==> src/rtl/fetch_stage_pkg.sv <==
// Shared constants for the instruction fetch stage.
// Holds the reset PC, the NOP word and the word stride used by the fetch logic.
package fetch_stage_pkg;

    localparam logic [31:0] RESET_PC_DEFAULT = 32'h0000_0000;
    localparam logic [31:0] NOP_INST_DEFAULT = 32'h0000_0000;
    localparam logic [31:0] WORD_STRIDE      = 32'd4;

    // Clear the sub-word offset so the PC always points at a word boundary.
    function automatic logic [31:0] align_word(input logic [31:0] addr);
        return addr & ~(WORD_STRIDE - 32'd1);
    endfunction

endpackage

==> src/rtl/pc_register.sv <==
// Program counter register: async active-low reset, synchronous load enable.
module pc_register #(
    parameter logic [31:0] RESET_VAL = 32'h0000_0000
) (
    input  logic        clk,
    input  logic        rst,
    input  logic        load_en,
    input  logic [31:0] d,
    output logic [31:0] q
);

    always_ff @(posedge clk or negedge rst) begin
        if (!rst) begin
            q <= RESET_VAL;
        end else if (load_en) begin
            q <= d;
        end
    end

endmodule

==> src/rtl/fetch_stage.sv <==
// Instruction fetch stage: PC sequencing plus the IF/ID pipeline register.
// A branch flushes the wrong-path fetch; freeze holds everything in place.
module fetch_stage
    import fetch_stage_pkg::*;
#(
    parameter logic [31:0] RESET_PC = RESET_PC_DEFAULT,
    parameter logic [31:0] NOP_INST = NOP_INST_DEFAULT
) (
    input  logic        clk,
    input  logic        rst,
    input  logic        freeze,
    input  logic        branch_taken,
    input  logic [31:0] branch_addr,
    output logic [31:0] inst_addr,
    input  logic [31:0] inst_data,
    output logic [31:0] pc_out,
    output logic [31:0] instruction_out,
    output logic        valid_out,
    output logic [31:0] fetch_count
);

    logic [31:0] pc;
    logic [31:0] pc_plus4;
    logic [31:0] pc_next;
    logic        pc_load;

    assign pc_plus4 = pc + WORD_STRIDE;

    // Branch wins over freeze, so the PC loads whenever a redirect arrives.
    always_comb begin
        pc_next = pc_plus4;
        pc_load = !freeze;
        if (branch_taken) begin
            pc_next = align_word(branch_addr);
            pc_load = 1'b1;
        end
    end

    pc_register #(
        .RESET_VAL (RESET_PC)
    ) u_pc_register (
        .clk     (clk),
        .rst     (rst),
        .load_en (pc_load),
        .d       (pc_next),
        .q       (pc)
    );

    assign inst_addr = pc;

    always_ff @(posedge clk or negedge rst) begin
        if (!rst) begin
            pc_out          <= 32'h0000_0000;
            instruction_out <= NOP_INST;
            valid_out       <= 1'b0;
            fetch_count     <= 32'h0000_0000;
        end else if (branch_taken) begin
            pc_out          <= 32'h0000_0000;
            instruction_out <= NOP_INST;
            valid_out       <= 1'b0;
        end else if (!freeze) begin
            pc_out          <= pc_plus4;
            instruction_out <= inst_data;
            valid_out       <= 1'b1;
            fetch_count     <= fetch_count + 32'd1;
        end
    end

endmodule

==> config.mk <==
export PLATFORM = asap7
export DESIGN_NAME = fetch_stage
export DESIGN_NICKNAME = d
export VERILOG_FILES = /design/src/rtl/fetch_stage_pkg.sv /design/src/rtl/pc_register.sv /design/src/rtl/fetch_stage.sv
export SDC_FILE = /design/constraint.sdc
export NUM_CORES = 1
export LEC_CHECK = 0
export BUFFER_PORTS_ARGS = -buffer_cell BUFx2_ASAP7_75t_R
export CAP_MARGIN = 20
export CORE_MARGIN = 1.5
export CORE_UTILIZATION = 45
export CORNER = TC
export DETAILED_ROUTE_END_ITERATION = 12
export HOLD_SLACK_MARGIN = 3.0
export MAX_ROUTING_LAYER = M5
export PLACE_DENSITY = 0.73
export SKIP_CTS_REPAIR_TIMING = 1
export SYNTH_ARGS = -nofsm -noshare
export SYNTH_HDL_FRONTEND = slang
export SYNTH_SLANG_ARGS = --single-unit
==> constraint.sdc <==
# times in ps, capacitances in fF
create_clock -name clk -period 350 [get_ports clk]
set_clock_uncertainty 15 [all_clocks]
set_input_delay 70 -clock clk [delete_from_list [all_inputs] [get_ports clk]]
set_output_delay 70 -clock clk [all_outputs]
set_load 2 [all_outputs]
==> summary.txt, run 1 <==
Status
  • Run status: complete, no violations

Worst setup path
  • RR Endpoint: u_pc_register.q[19]$_DFFE_PN0P_
  • Flop2flop setup slack: 4 ps
  • Setup CP Type: reg -> reg
  • Cell count of the worst reg-to-reg path: 6
  • Worst Setup End Kind: flop
  • Crit path max fanout: 10
  • Critical Path RT: 398 ps
  • CP Launch Type: flop
  • R2r startpoint: u_pc_register.q[15]$_DFFE_PN0P_
  • Critical Path AT: 393 ps

Routing
  • DRC viols: 0
  • Post-DR vias/cell: 6.262
  • DRT Pass-1 Iters: 3
  • DRT Wirelength: around 2200 um
  • Routed via count: 7183
  • DR iter-0 viols: 200
  • WL per Instance: 1.935 um
  • Antenna Nets Post-Route: 0

Clocking
  • CTS H-tree depth: 4
  • Num CTS Buffers: 17
  • CTS Root Cell: BUFx4
  • TritonCTS clock tree: built
  • Skew-Pair Late Insertion Delay: ~84 ps
  • Clock Tree Buf Depth: 2
  • Worst-path clk slew: 15 ps
  • Clk sinks: roughly 130

Timing
  • # setup viols final: 0
  • Post-route minimum period: between 300 and 400 ps
  • Final Max Slew Viols: 0
  • FMAX: 2.892 GHz
  • Worst slew pin tran: 177.7 ps
  • Final Cycle Share: approximately 100%
  • Max-slew headroom: 44.47%
  • RSZ-0062 raised after global routing: true
  • Fin worst setup slack: 4.242 ps
  • Final Hold Vio Count: 0

Synthesis
  • Syn_area_per_cell: roughly 0.14 um2
  • Top FF cell, synth: DFFASRHQNx1
  • Top-area cell type share of the netlist area: between 50% and 60%
  • Synthesized flop and latch total: around 130
  • Cell with the most instances after synthesis: INVx1
  • Synth Warn #: 1
  • Area leader, netlist: DFFASRHQNx1
  • Synth top area cells: DFFASRHQNx1 (51%), AND2x2 (7.7%), XNOR2x2 (6.2%), INVx1 (6.1%), AO21x1 (5.0%)
  • Post-Syn Area: between 90 and 100 um2
  • FFs w/ async S/R, synth: 100.0%
  • Mapped Cells: 651
  • Sequential area share after synthesis: 50.91%
  • Commonest cells in the netlist: INVx1 (130), DFFASRHQNx1 (126), AND2x2 (83), AO21x1 (54)
  • Cell variety after synth: 29

Final layout
  • Area Growth Syn to Fin: 33.66%
  • Post-layout instance area: between 100 and 150 um2
  • Nets: 1097
  • Multi-input combinational cell area: ~37 um2
  • Share of cells above drive strength 1: a little over two fifths
  • Post-Layout Cell Count: 1147
  • Register area: 47.76 um2
  • N_diodes: 0
  • Layout fillers: around 1100

Run
  • Number of max-cap violations: 0

Placed design
  • IO buf count: 192
  • Area after DPL: between 100 and 150 um2
  • Detailed placement HPWL: ~1700 um
  • Pre-CTS WS: -21.49 ps
  • GPL Wtd Cong: 0.5877
  • Cells after DPL: 1085

Die
  • Core area: between 200 and 250 um2
  • Starting Density: around 45%
  • Die area: 304.1 um2
  • Die Wd: 17.44 um
  • Die height: 17.44 um
  • # IOs: 197
  • Site Rows: 53

Power
  • Leakage Power: around 90 nW
  • Power Density: 8924 nW/um2
  • Peak supply drop: 0.003389 V

Min path
  • Hold Path Depth: 3
  • Hold wc startpoint: branch_addr[2]
  • Min-delay worst type: in -> reg
  • Worst Hold Path EP: u_pc_register.q[2]$_DFFE_PN0P_

Global route
  • GRT Util Overall: 11.51%
  • Largest net degree at the start of global routing: 65
  • First-pass GRT wire length: about 3400 um
  • Gr ovfl total: 0
  • Number of global-route vias before repair: approximately 6600
==> state kept, by name, summed over array words and instances, names as in the netlist <==
signal           flops
fetch_count         32
instruction_out     32
pc_out              31
u_pc_register.q     30
valid_out            1
==> layer usage <==
metal | wire, um | vias up | track usage [%]
M7 | 0 | - | -
M3 | 1012 | 463 | 16.39
M6 | 0 | 0 | -
M1 | - | 2722 | -
M2 | 829 | 3854 | 20.13
M4 | 233 | 144 | 3.478
M5 | 145 | 0 | 3.694
==> placed cells by master, fill, tap and decap left out, types with 8 or more instances in the layout <==
cell and instances:
BUFx10 20, INVx1 129, OR4x1 18, OAI21x1 24, XNOR2x2 36, OR3x1 36, TIEHIx1 126, AND2x2 83
AND3x1 10, DFFASRHQNx1 126, BUFx3 47, BUFx2 222, AO32x1 9, NAND2x1 13, AO21x1 54, NOR2x1 8
OR2x2 12, AO22x1 12
==> where the power goes <==
group	total (W)	internal [W]	switching [W]
Combinational	0.000284	0.000141	0.000143
Sequential	0.000388	0.000361	0.0000266
Clock	0.000447	0.000271	0.000176
Total	0.00112	0.000773	0.000346
==> through the flow <==
step                      TNS, ps  hold slack, ps  power [W]  util, %
final                           0           7.616   0.001119    60.78
after detailed placement   -109.7           43.42  0.0006740    57.20
after global routing      -0.4461           2.995   0.001158    60.78
after floorplan                 0           33.84  0.0005675        -
after CTS                       0          -21.34   0.001120    59.67
after global placement     -103.9           42.21  0.0006714    57.20
==> how the worst max path moves through the flow <==
stage                                               start                              end  slack [ps]  cells after the start
final                     u_pc_register.q[15]$_DFFE_PN0P_  u_pc_register.q[19]$_DFFE_PN0P_           4                      6
after global routing           fetch_count[2]$_DFFE_PN0P_      fetch_count[12]$_DFFE_PN0P_        -0.4                      6
after CTS                      fetch_count[2]$_DFFE_PN0P_      fetch_count[12]$_DFFE_PN0P_           4                      6
after detailed placement                     branch_taken      fetch_count[12]$_DFFE_PN0P_         -21                      7
after global placement                       branch_taken      fetch_count[12]$_DFFE_PN0P_         -21                      7
after floorplan                              branch_taken      fetch_count[31]$_DFFE_PN0P_           2                      6
==> worst max-delay path: stages (launching register included) <==
cell and delay, ps:
DFFASRHQNx1 76, OR5x1 53, OR4x1 68, BUFx3 36
OR3x1 32, AOI21x1 17, AO221x1 24
==> cell type report <==
cell class | instances | share of cell area, %
clock buffer | 24 | 3.593
clock inverter | 7 | 0.4767
inverter | 130 | 4.546
multi-input combinational | 354 | 29.72
sequential | 126 | 38.09
tap | 106 | 2.465
tie | 128 | 4.465
timing repair buffer | 272 | 16.65
==> kinds of logic (layout without fill, tap and decap cells) <==
logic type | Yosys count | after routing | synth area share, %
buf+inv | 169 | 433 | 9.277
simple gates | 187 | 187 | 17.93
compound gates | 128 | 128 | 15.10
flops | 126 | 126 | 50.91
other cells | 2 | 128 | 0.09324
xor+xnor | 39 | 39 | 6.682
Power figures use the tool's default switching activity.
==> run 2: changes to the inputs <==
--- a/config.mk
+++ b/config.mk
@@ -17,4 +17,6 @@
 export SKIP_CTS_REPAIR_TIMING = 1
 export SYNTH_ARGS = -nofsm -noshare
 export SYNTH_HDL_FRONTEND = slang
+export SYNTH_HIERARCHICAL = 1
+export SYNTH_MINIMUM_KEEP_SIZE = 0
 export SYNTH_SLANG_ARGS = --single-unit
==> run 2 against run 1 <==
Compared with the run above:
- area after synthesis is 10% higher
- clock-buffer cell count is 3 lower
- synthesized cell count is 14% higher
- utilization is 2.1 points lower
- cell count is 4.9% higher
- register-to-register slack better by 3 ps
- critical endpoint is now u_pc_register/q[31]$_DFFE_PN0P_
- highest routed layer unchanged
- worst hold slack worse by 5.3 ps
- clock power is 2% lower
- sequential cell count is 3 higher
- via count is 6.4% higher
- routed wire length is 5.4% higher
==> summary.txt, run 2 <==
Die
  • Starting Density: 46.10% (was 45.47%)
  • Site Rows: 55 (was 53)
  • Core area: 224.5 um2 (was 206.3 um2)
  • Die height: 18.17 um (was 17.44 um)
  • # IOs: 197 (unchanged)
  • Die Wd: 18.17 um (was 17.44 um)
  • Die area: 330.0 um2 (was 304.1 um2)

Timing
  • Final Max Slew Viols: 0 (unchanged)
  • Setup TNS: 0 ps (unchanged)
  • # setup viols final: 0 (unchanged)
  • Worst slew pin tran: 149.9 ps (was 177.7 ps)
  • Max-slew headroom: 53.16% (was 44.47%)
  • Fin worst setup slack: 7.016 ps (was 4.242 ps)
  • Final Cycle Share: 98.00% (was 98.79%)
  • FMAX: 2.916 GHz (was 2.892 GHz)
  • Final Hold Vio Count: 0 (unchanged)
  • Post-route minimum period: 343.0 ps (was 345.8 ps)

Clocking
  • CTS Root Cell: BUFx4 (unchanged)
  • Clock Tree Buf Depth: 2 (unchanged)
  • Worst-path clk slew: 16 ps (was 15 ps)
  • Clk sinks: 129 (was 126)
  • CTS H-tree depth: 4 (unchanged)
  • Skew-Pair Late Insertion Delay: 84 ps (about the same)
  • Num CTS Buffers: 17 (unchanged)
  • TritonCTS clock tree: built (unchanged)

Synthesis
  • Sequential area share after synthesis: 47.25% (was 50.91%)
  • Cell variety after synth: 26 (was 29)
  • Top-area cell type share of the netlist area: 47.25% (was 50.91%)
  • Synth top area cells: DFFASRHQNx1 (47%), AND2x2 (6.6%), INVx1 (5.5%), XNOR2x2 (4.2%), AO21x1 (3.5%) (was DFFASRHQNx1 (51%), AND2x2 (7.7%), XNOR2x2 (6.2%), INVx1 (6.1%), AO21x1 (5.0%))
  • Commonest cells in the netlist: INVx1 (131), DFFASRHQNx1 (129), AND2x2 (78), AO21x1 (42), NOR2x1 (42) (was INVx1 (130), DFFASRHQNx1 (126), AND2x2 (83), AO21x1 (54))
  • Synth Warn #: 33 (was 1)
  • Cell with the most instances after synthesis: INVx1 (unchanged)
  • FFs w/ async S/R, synth: 100.0% (unchanged)
  • Top FF cell, synth: DFFASRHQNx1 (unchanged)
  • Synthesized flop and latch total: 129 (was 126)
  • Mapped Cells: 743 (was 651)
  • Post-Syn Area: 103.5 um2 (was 93.82 um2)
  • Area leader, netlist: DFFASRHQNx1 (unchanged)
  • Syn_area_per_cell: 0.1393 um2 (was 0.1441 um2)

Final layout
  • N_diodes: 0 (unchanged)
  • Post-Layout Cell Count: 1203 (was 1147)
  • Area Growth Syn to Fin: 27.33% (was 33.66%)
  • Most common cell after layout, fill and taps aside: BUFx2 (unchanged)
  • Nets: 1148 (was 1097)
  • Share of cells above drive strength 1: 47.21% (was 43.52%)
  • Most frequent cells in the layout: BUFx2 (197), DFFASRHQNx1 (129), TIEHIx1 (129), INVx1 (126), AND2x2 (78) (was BUFx2 (222), INVx1 (129), DFFASRHQNx1 (126), TIEHIx1 (126), AND2x2 (83))

Routing
  • DRT Wirelength: 2339 um (was 2220 um)
  • DRC viols: 0 (unchanged)
  • DR iter-0 viols: 145 (was 200)
  • WL per Instance: 1.944 um (was 1.935 um)
  • Post-DR vias/cell: 6.356 (was 6.262)
  • DRT Pass-1 Iters: 4 (was 3)
  • Antenna Nets Post-Route: 0 (unchanged)
  • Routed via count: 7646 (was 7183)

Status
  • Run status: complete, no violations (unchanged)

Placed design
  • IO buf count: 194 (was 192)
  • GPL Wtd Cong: 0.6023 (was 0.5877)
  • Detailed placement HPWL: 1738 um (was 1683 um)
  • Pre-CTS WS: 9.702 ps (was -21.49 ps)
  • Cells after DPL: 1167 (was 1085)

Worst setup path
  • Critical Path RT: 398 ps (about the same)
  • Worst Setup End Kind: flop (unchanged)
  • CP Launch Type: flop (unchanged)
  • Crit path max fanout: 6 (was 10)
  • Critical Path AT: 391 ps (was 393 ps)
  • Setup CP Type: reg -> reg (unchanged)

Global route
  • Gr ovfl total: 0 (unchanged)
  • Largest net degree at the start of global routing: 90 (was 65)
  • GRT Util Overall: 11.16% (was 11.51%)
  • First-pass GRT wire length: 3592 um (was 3425 um)
  • Number of global-route vias before repair: 7005 (was 6559)

Power
  • Leakage Power: 94.52 nW (was 90.13 nW)
  • Power Density: 8929 nW/um2 (was 8924 nW/um2)
  • Peak supply drop: 0.003755 V (was 0.003389 V)

Run
  • Number of max-cap violations: 0 (unchanged)

Min path
  • Min-delay worst type: in -> async (was in -> reg)
==> run 2: cells by family after synthesis <==
family,Yosys count,share of synthesized area [%]
AOI/OAI and AO/OA,140,13.78
xor gates and xnor gates,50,7.776
buffers and inverters,170,9.142
DFF,129,47.25
other,2,0.08452
and+or+nand+nor,252,21.97
==> run 2: path summary, 6_finish.rpt <==
path | start | end | slack (ps) | depth (start not counted)
max | u_pc_register/q[12]$_DFFE_PN0P_ | u_pc_register/q[31]$_DFFE_PN0P_ | 7 | 7
min | rst | fetch_count[11]$_DFFE_PN0P_ | 2 | 2
max reg2reg | u_pc_register/q[12]$_DFFE_PN0P_ | u_pc_register/q[31]$_DFFE_PN0P_ | 7 | 7
min reg2reg | fetch_count[27]$_DFFE_PN0P_ | fetch_count[27]$_DFFE_PN0P_ | 47 | 1
max in group asynchronous | rst | fetch_count[13]$_DFFE_PN0P_ | 198 | 3
min in group clk | inst_data[18] | instruction_out[18]$_DFFE_PN0P_ | 8 | 3
==> run 2: through the flow <==
stage | utilization, % | hold slack (ps) | instance area (um2) | total power (W)
2_1_floorplan | - | 33.84 | 109.4 | 0.0006429
3_3_place_gp | 56.27 | 46.49 | 126.3 | 0.0007428
3_5_place_dp | 56.27 | 48.01 | 126.3 | 0.0007450
4_1_cts | 58.47 | -11.53 | 131.3 | 0.001185
5_1_grt | 58.69 | 0.05812 | 131.8 | 0.001216
6_report | 58.69 | 2.358 | 131.8 | 0.001177
==> run 2: layout make-up <==
cell class / count / area, um2
flip-flops and latches: 129 / 48.90
well taps: 110 / 3.208
repair buffers: 230 / 17.86
clock buffers: 21 / 3.995
multi-input cells: 442 / 45.42
inverters: 131 / 5.803
fillers: 1280 / 92.74
tie cells: 129 / 5.642
clock inverters: 11 / 0.9623
==> run 2: power breakdown <==
part	switching (W)	internal [W]	leakage [nW]
Clock	0.000191	0.000248	7.01
Combinational	0.000164	0.000162	66.0
Sequential	0.0000326	0.000379	21.5
==> run 2: layer usage <==
layer  wire (um)  up-vias  global-route usage [%]
M1             -     2893                       -
M2           917     4152                   19.65
M3          1056      477                   15.88
M4           227      124                   3.624
M5           137        0                   3.180
M6             0        0                       -
M7             0        -                       -
==> run 2: worst max-delay path, cell delays in order, from the launching register on <==
cell	delay (ps)
DFFASRHQNx1	64
INVx1	32
AND4x1	41
AND5x1	54
AND5x1	48
XOR2x2	27
OA21x2	21
AO21x1	18
==> run 3: changes to the inputs <==
--- a/config.mk
+++ b/config.mk
@@ -11,6 +11,7 @@
 export CORE_UTILIZATION = 45
 export CORNER = TC
 export DETAILED_ROUTE_END_ITERATION = 12
+export GPL_TIMING_DRIVEN = 0
 export HOLD_SLACK_MARGIN = 3.0
 export MAX_ROUTING_LAYER = M5
 export PLACE_DENSITY = 0.73
==> run 3 against run 2 <==
Compared with the run above:
- critical path depth up 1
- clock power down 3%
- global-route usage increased by 0.85 points
- largest cell class unchanged
- largest power group unchanged
==> summary.txt, run 3 (synthesized netlist as in run 2, its figures left out) <==
Status
  • Run status: complete, no violations (unchanged)

Placed design
  • Area after DPL: 127.6 um2 (was 126.3 um2)
  • Cells after DPL: 1175 (was 1167)
  • GPL Wtd Cong: 0.6090 (was 0.6023)
  • IO buf count: 193 (was 194)
  • Detailed placement HPWL: 1957 um (was 1738 um)
  • Pre-CTS WS: -17.89 ps (was 9.702 ps)

Worst setup path
  • Crit path max-delay family: simple AND/OR/NAND/NOR gates (unchanged)
  • Critical Path RT: 398 ps (about the same)
  • CP Launch Type: flop (unchanged)
  • CP bufs+invs: 2 (was 1)
  • Crit path cell chain: INVx2, AND5x2, BUFx6f, AND5x2, AND5x1, XOR2x2, OA21x2, AO21x2 (was INVx1, AND4x1, AND5x1, AND5x1, XOR2x2, OA21x2, AO21x1)
  • Setup CP Type: reg -> reg (unchanged)
  • Flop2flop setup slack: 4 ps (was 7 ps)
  • Crit path max fanout: 5 (was 6)
  • CP peak stage delay: 66 ps (was 64 ps)
  • Critical Path AT: 394 ps (was 391 ps)
  • CP max stage cell: DFFASRHQNx1 (unchanged)
  • Most used cell, CP: AND5x2 (was AND5x1)
  • Worst Setup End Kind: flop (unchanged)

Timing
  • Post-route minimum period: 345.6 ps (was 343.0 ps)
  • RSZ-0062 raised after global routing: false
  • Final Cycle Share: 98.75% (was 98.00%)
  • Final Max Slew Viols: 0 (unchanged)
  • Final Hold Vio Count: 0 (unchanged)
  • Max-slew headroom: 65.14% (was 53.16%)
  • Worst slew pin tran: 111.5 ps (was 149.9 ps)
  • # setup viols final: 0 (unchanged)
  • FMAX: 2.893 GHz (was 2.916 GHz)
  • Setup TNS: 0 ps (unchanged)
  • Fin worst setup slack: 4.358 ps (was 7.016 ps)

Die
  • Die height: 18.17 um (unchanged)
  • Die area: 330.0 um2 (unchanged)
  • # IOs: 197 (unchanged)
  • Core area: 224.5 um2 (unchanged)
  • Site Rows: 55 (unchanged)
  • Die Wd: 18.17 um (unchanged)
  • Starting Density: 46.10% (unchanged)

Routing
  • Routed via count: 7880 (was 7646)
  • DRT Pass-1 Iters: 4 (unchanged)
  • Wire length on M4: 255 um (was 227 um)
  • Post-DR vias/cell: 6.438 (was 6.356)
  • DRC viols: 0 (unchanged)
  • Wl on M2: 974 um (was 917 um)
  • DRT Wirelength: 2570 um (was 2339 um)
  • WL per Instance: 2.100 um (was 1.944 um)
  • DR WL M3: 1197 um (was 1056 um)
  • Antenna Nets Post-Route: 0 (unchanged)
  • DR iter-0 viols: 170 (was 145)

Final layout
  • Nets: 1170 (was 1148)
  • N_diodes: 0 (unchanged)
  • Most frequent cells in the layout: BUFx2 (222), DFFASRHQNx1 (129), TIEHIx1 (129), INVx1 (121), AND2x2 (78) (was BUFx2 (197), DFFASRHQNx1 (129), TIEHIx1 (129), INVx1 (126), AND2x2 (78))
  • Post-Layout Cell Count: 1224 (was 1203)
  • Post-layout instance area: 134.7 um2 (was 131.8 um2)
  • Area Growth Syn to Fin: 30.12% (was 27.33%)
  • Share of cells above drive strength 1: 49.10% (was 47.21%)
  • Most common cell after layout, fill and taps aside: BUFx2 (unchanged)

Min path
  • Min-delay worst type: in -> reg (was in -> async)

Power
  • Power Density: 8745 nW/um2 (was 8929 nW/um2)
  • Leakage Power: 98.36 nW (was 94.52 nW)
  • Peak supply drop: 0.003319 V (was 0.003755 V)
  • Pwr Total: 0.001178 W (was 0.001177 W)

Clocking
  • CTS H-tree depth: 4 (unchanged)
  • CTS Root Cell: BUFx4 (unchanged)
  • Num CTS Buffers: 17 (unchanged)
  • Clk sinks: 129 (unchanged)
  • Clock Tree Buf Depth: 2 (unchanged)
  • Skew-Pair Late Insertion Delay: 84 ps (about the same)
  • TritonCTS clock tree: built (unchanged)
  • Worst-path clk slew: 16 ps (about the same)

Global route
  • First-pass GRT wire length: 3821 um (was 3592 um)
  • Number of global-route vias before repair: 7148 (was 7005)
  • Gr ovfl total: 0 (unchanged)
  • GRT Util Overall: 12.01% (was 11.16%)
  • Largest net degree at the start of global routing: 48 (was 90)

Run
  • Number of max-cap violations: 0 (unchanged)
[run 3: layout make-up]
type	instances	area, um2
fillers	1248	89.86
flip-flops and latches	129	48.90
multi-input cells	442	45.91
repair buffers	214	16.64
inverters	131	5.876
tie cells	129	5.642
clock buffers	19	3.747
plain buffers	38	3.732
well taps	110	3.208
clock inverters	12	1.021
[run 3: worst min-delay path, stage by stage]
cell	delay [ps]
BUFx2	15
AO21x1	19
AND2x2	18
[run 3: final timing paths]
check / from / end / cells after the start
max in group asynchronous: rst / pc_out[16]$_DFFE_PN0P_ / 4
min: inst_data[29] / instruction_out[29]$_DFFE_PN0P_ / 3
max: u_pc_register/q[3]$_DFFE_PN0P_ / u_pc_register/q[22]$_DFFE_PN0P_ / 8
min in group asynchronous: rst / fetch_count[14]$_DFFE_PN0P_ / 3
max reg2reg: u_pc_register/q[3]$_DFFE_PN0P_ / u_pc_register/q[22]$_DFFE_PN0P_ / 8
min reg2reg: fetch_count[27]$_DFFE_PN0P_ / fetch_count[27]$_DFFE_PN0P_ / 1
[run 3: layer usage]
layer  track usage (%)  share of wire (%)  vias up
M1                   -                  -     2938
M2               21.07                 38     4266
M3               17.56                 47      535
M4               3.564                9.9      141
M5               3.205                5.6        0
M6                   -                  0        0
M7                   -                  0        -
[run 3: where the power goes]
part	internal (W)	switching (W)
clock network	0.000237	0.000192
logic	0.000167	0.000169
registers	0.000379	0.0000336
[run 3: stage by stage]
stage / utilization, % / hold slack [ps]
finish: 59.98 / 7.745
global route: 59.98 / 3.140
CTS: 58.94 / -14.24
detailed placement: 56.81 / 48.67
global placement: 56.41 / 47.00
floorplan: - / 33.84
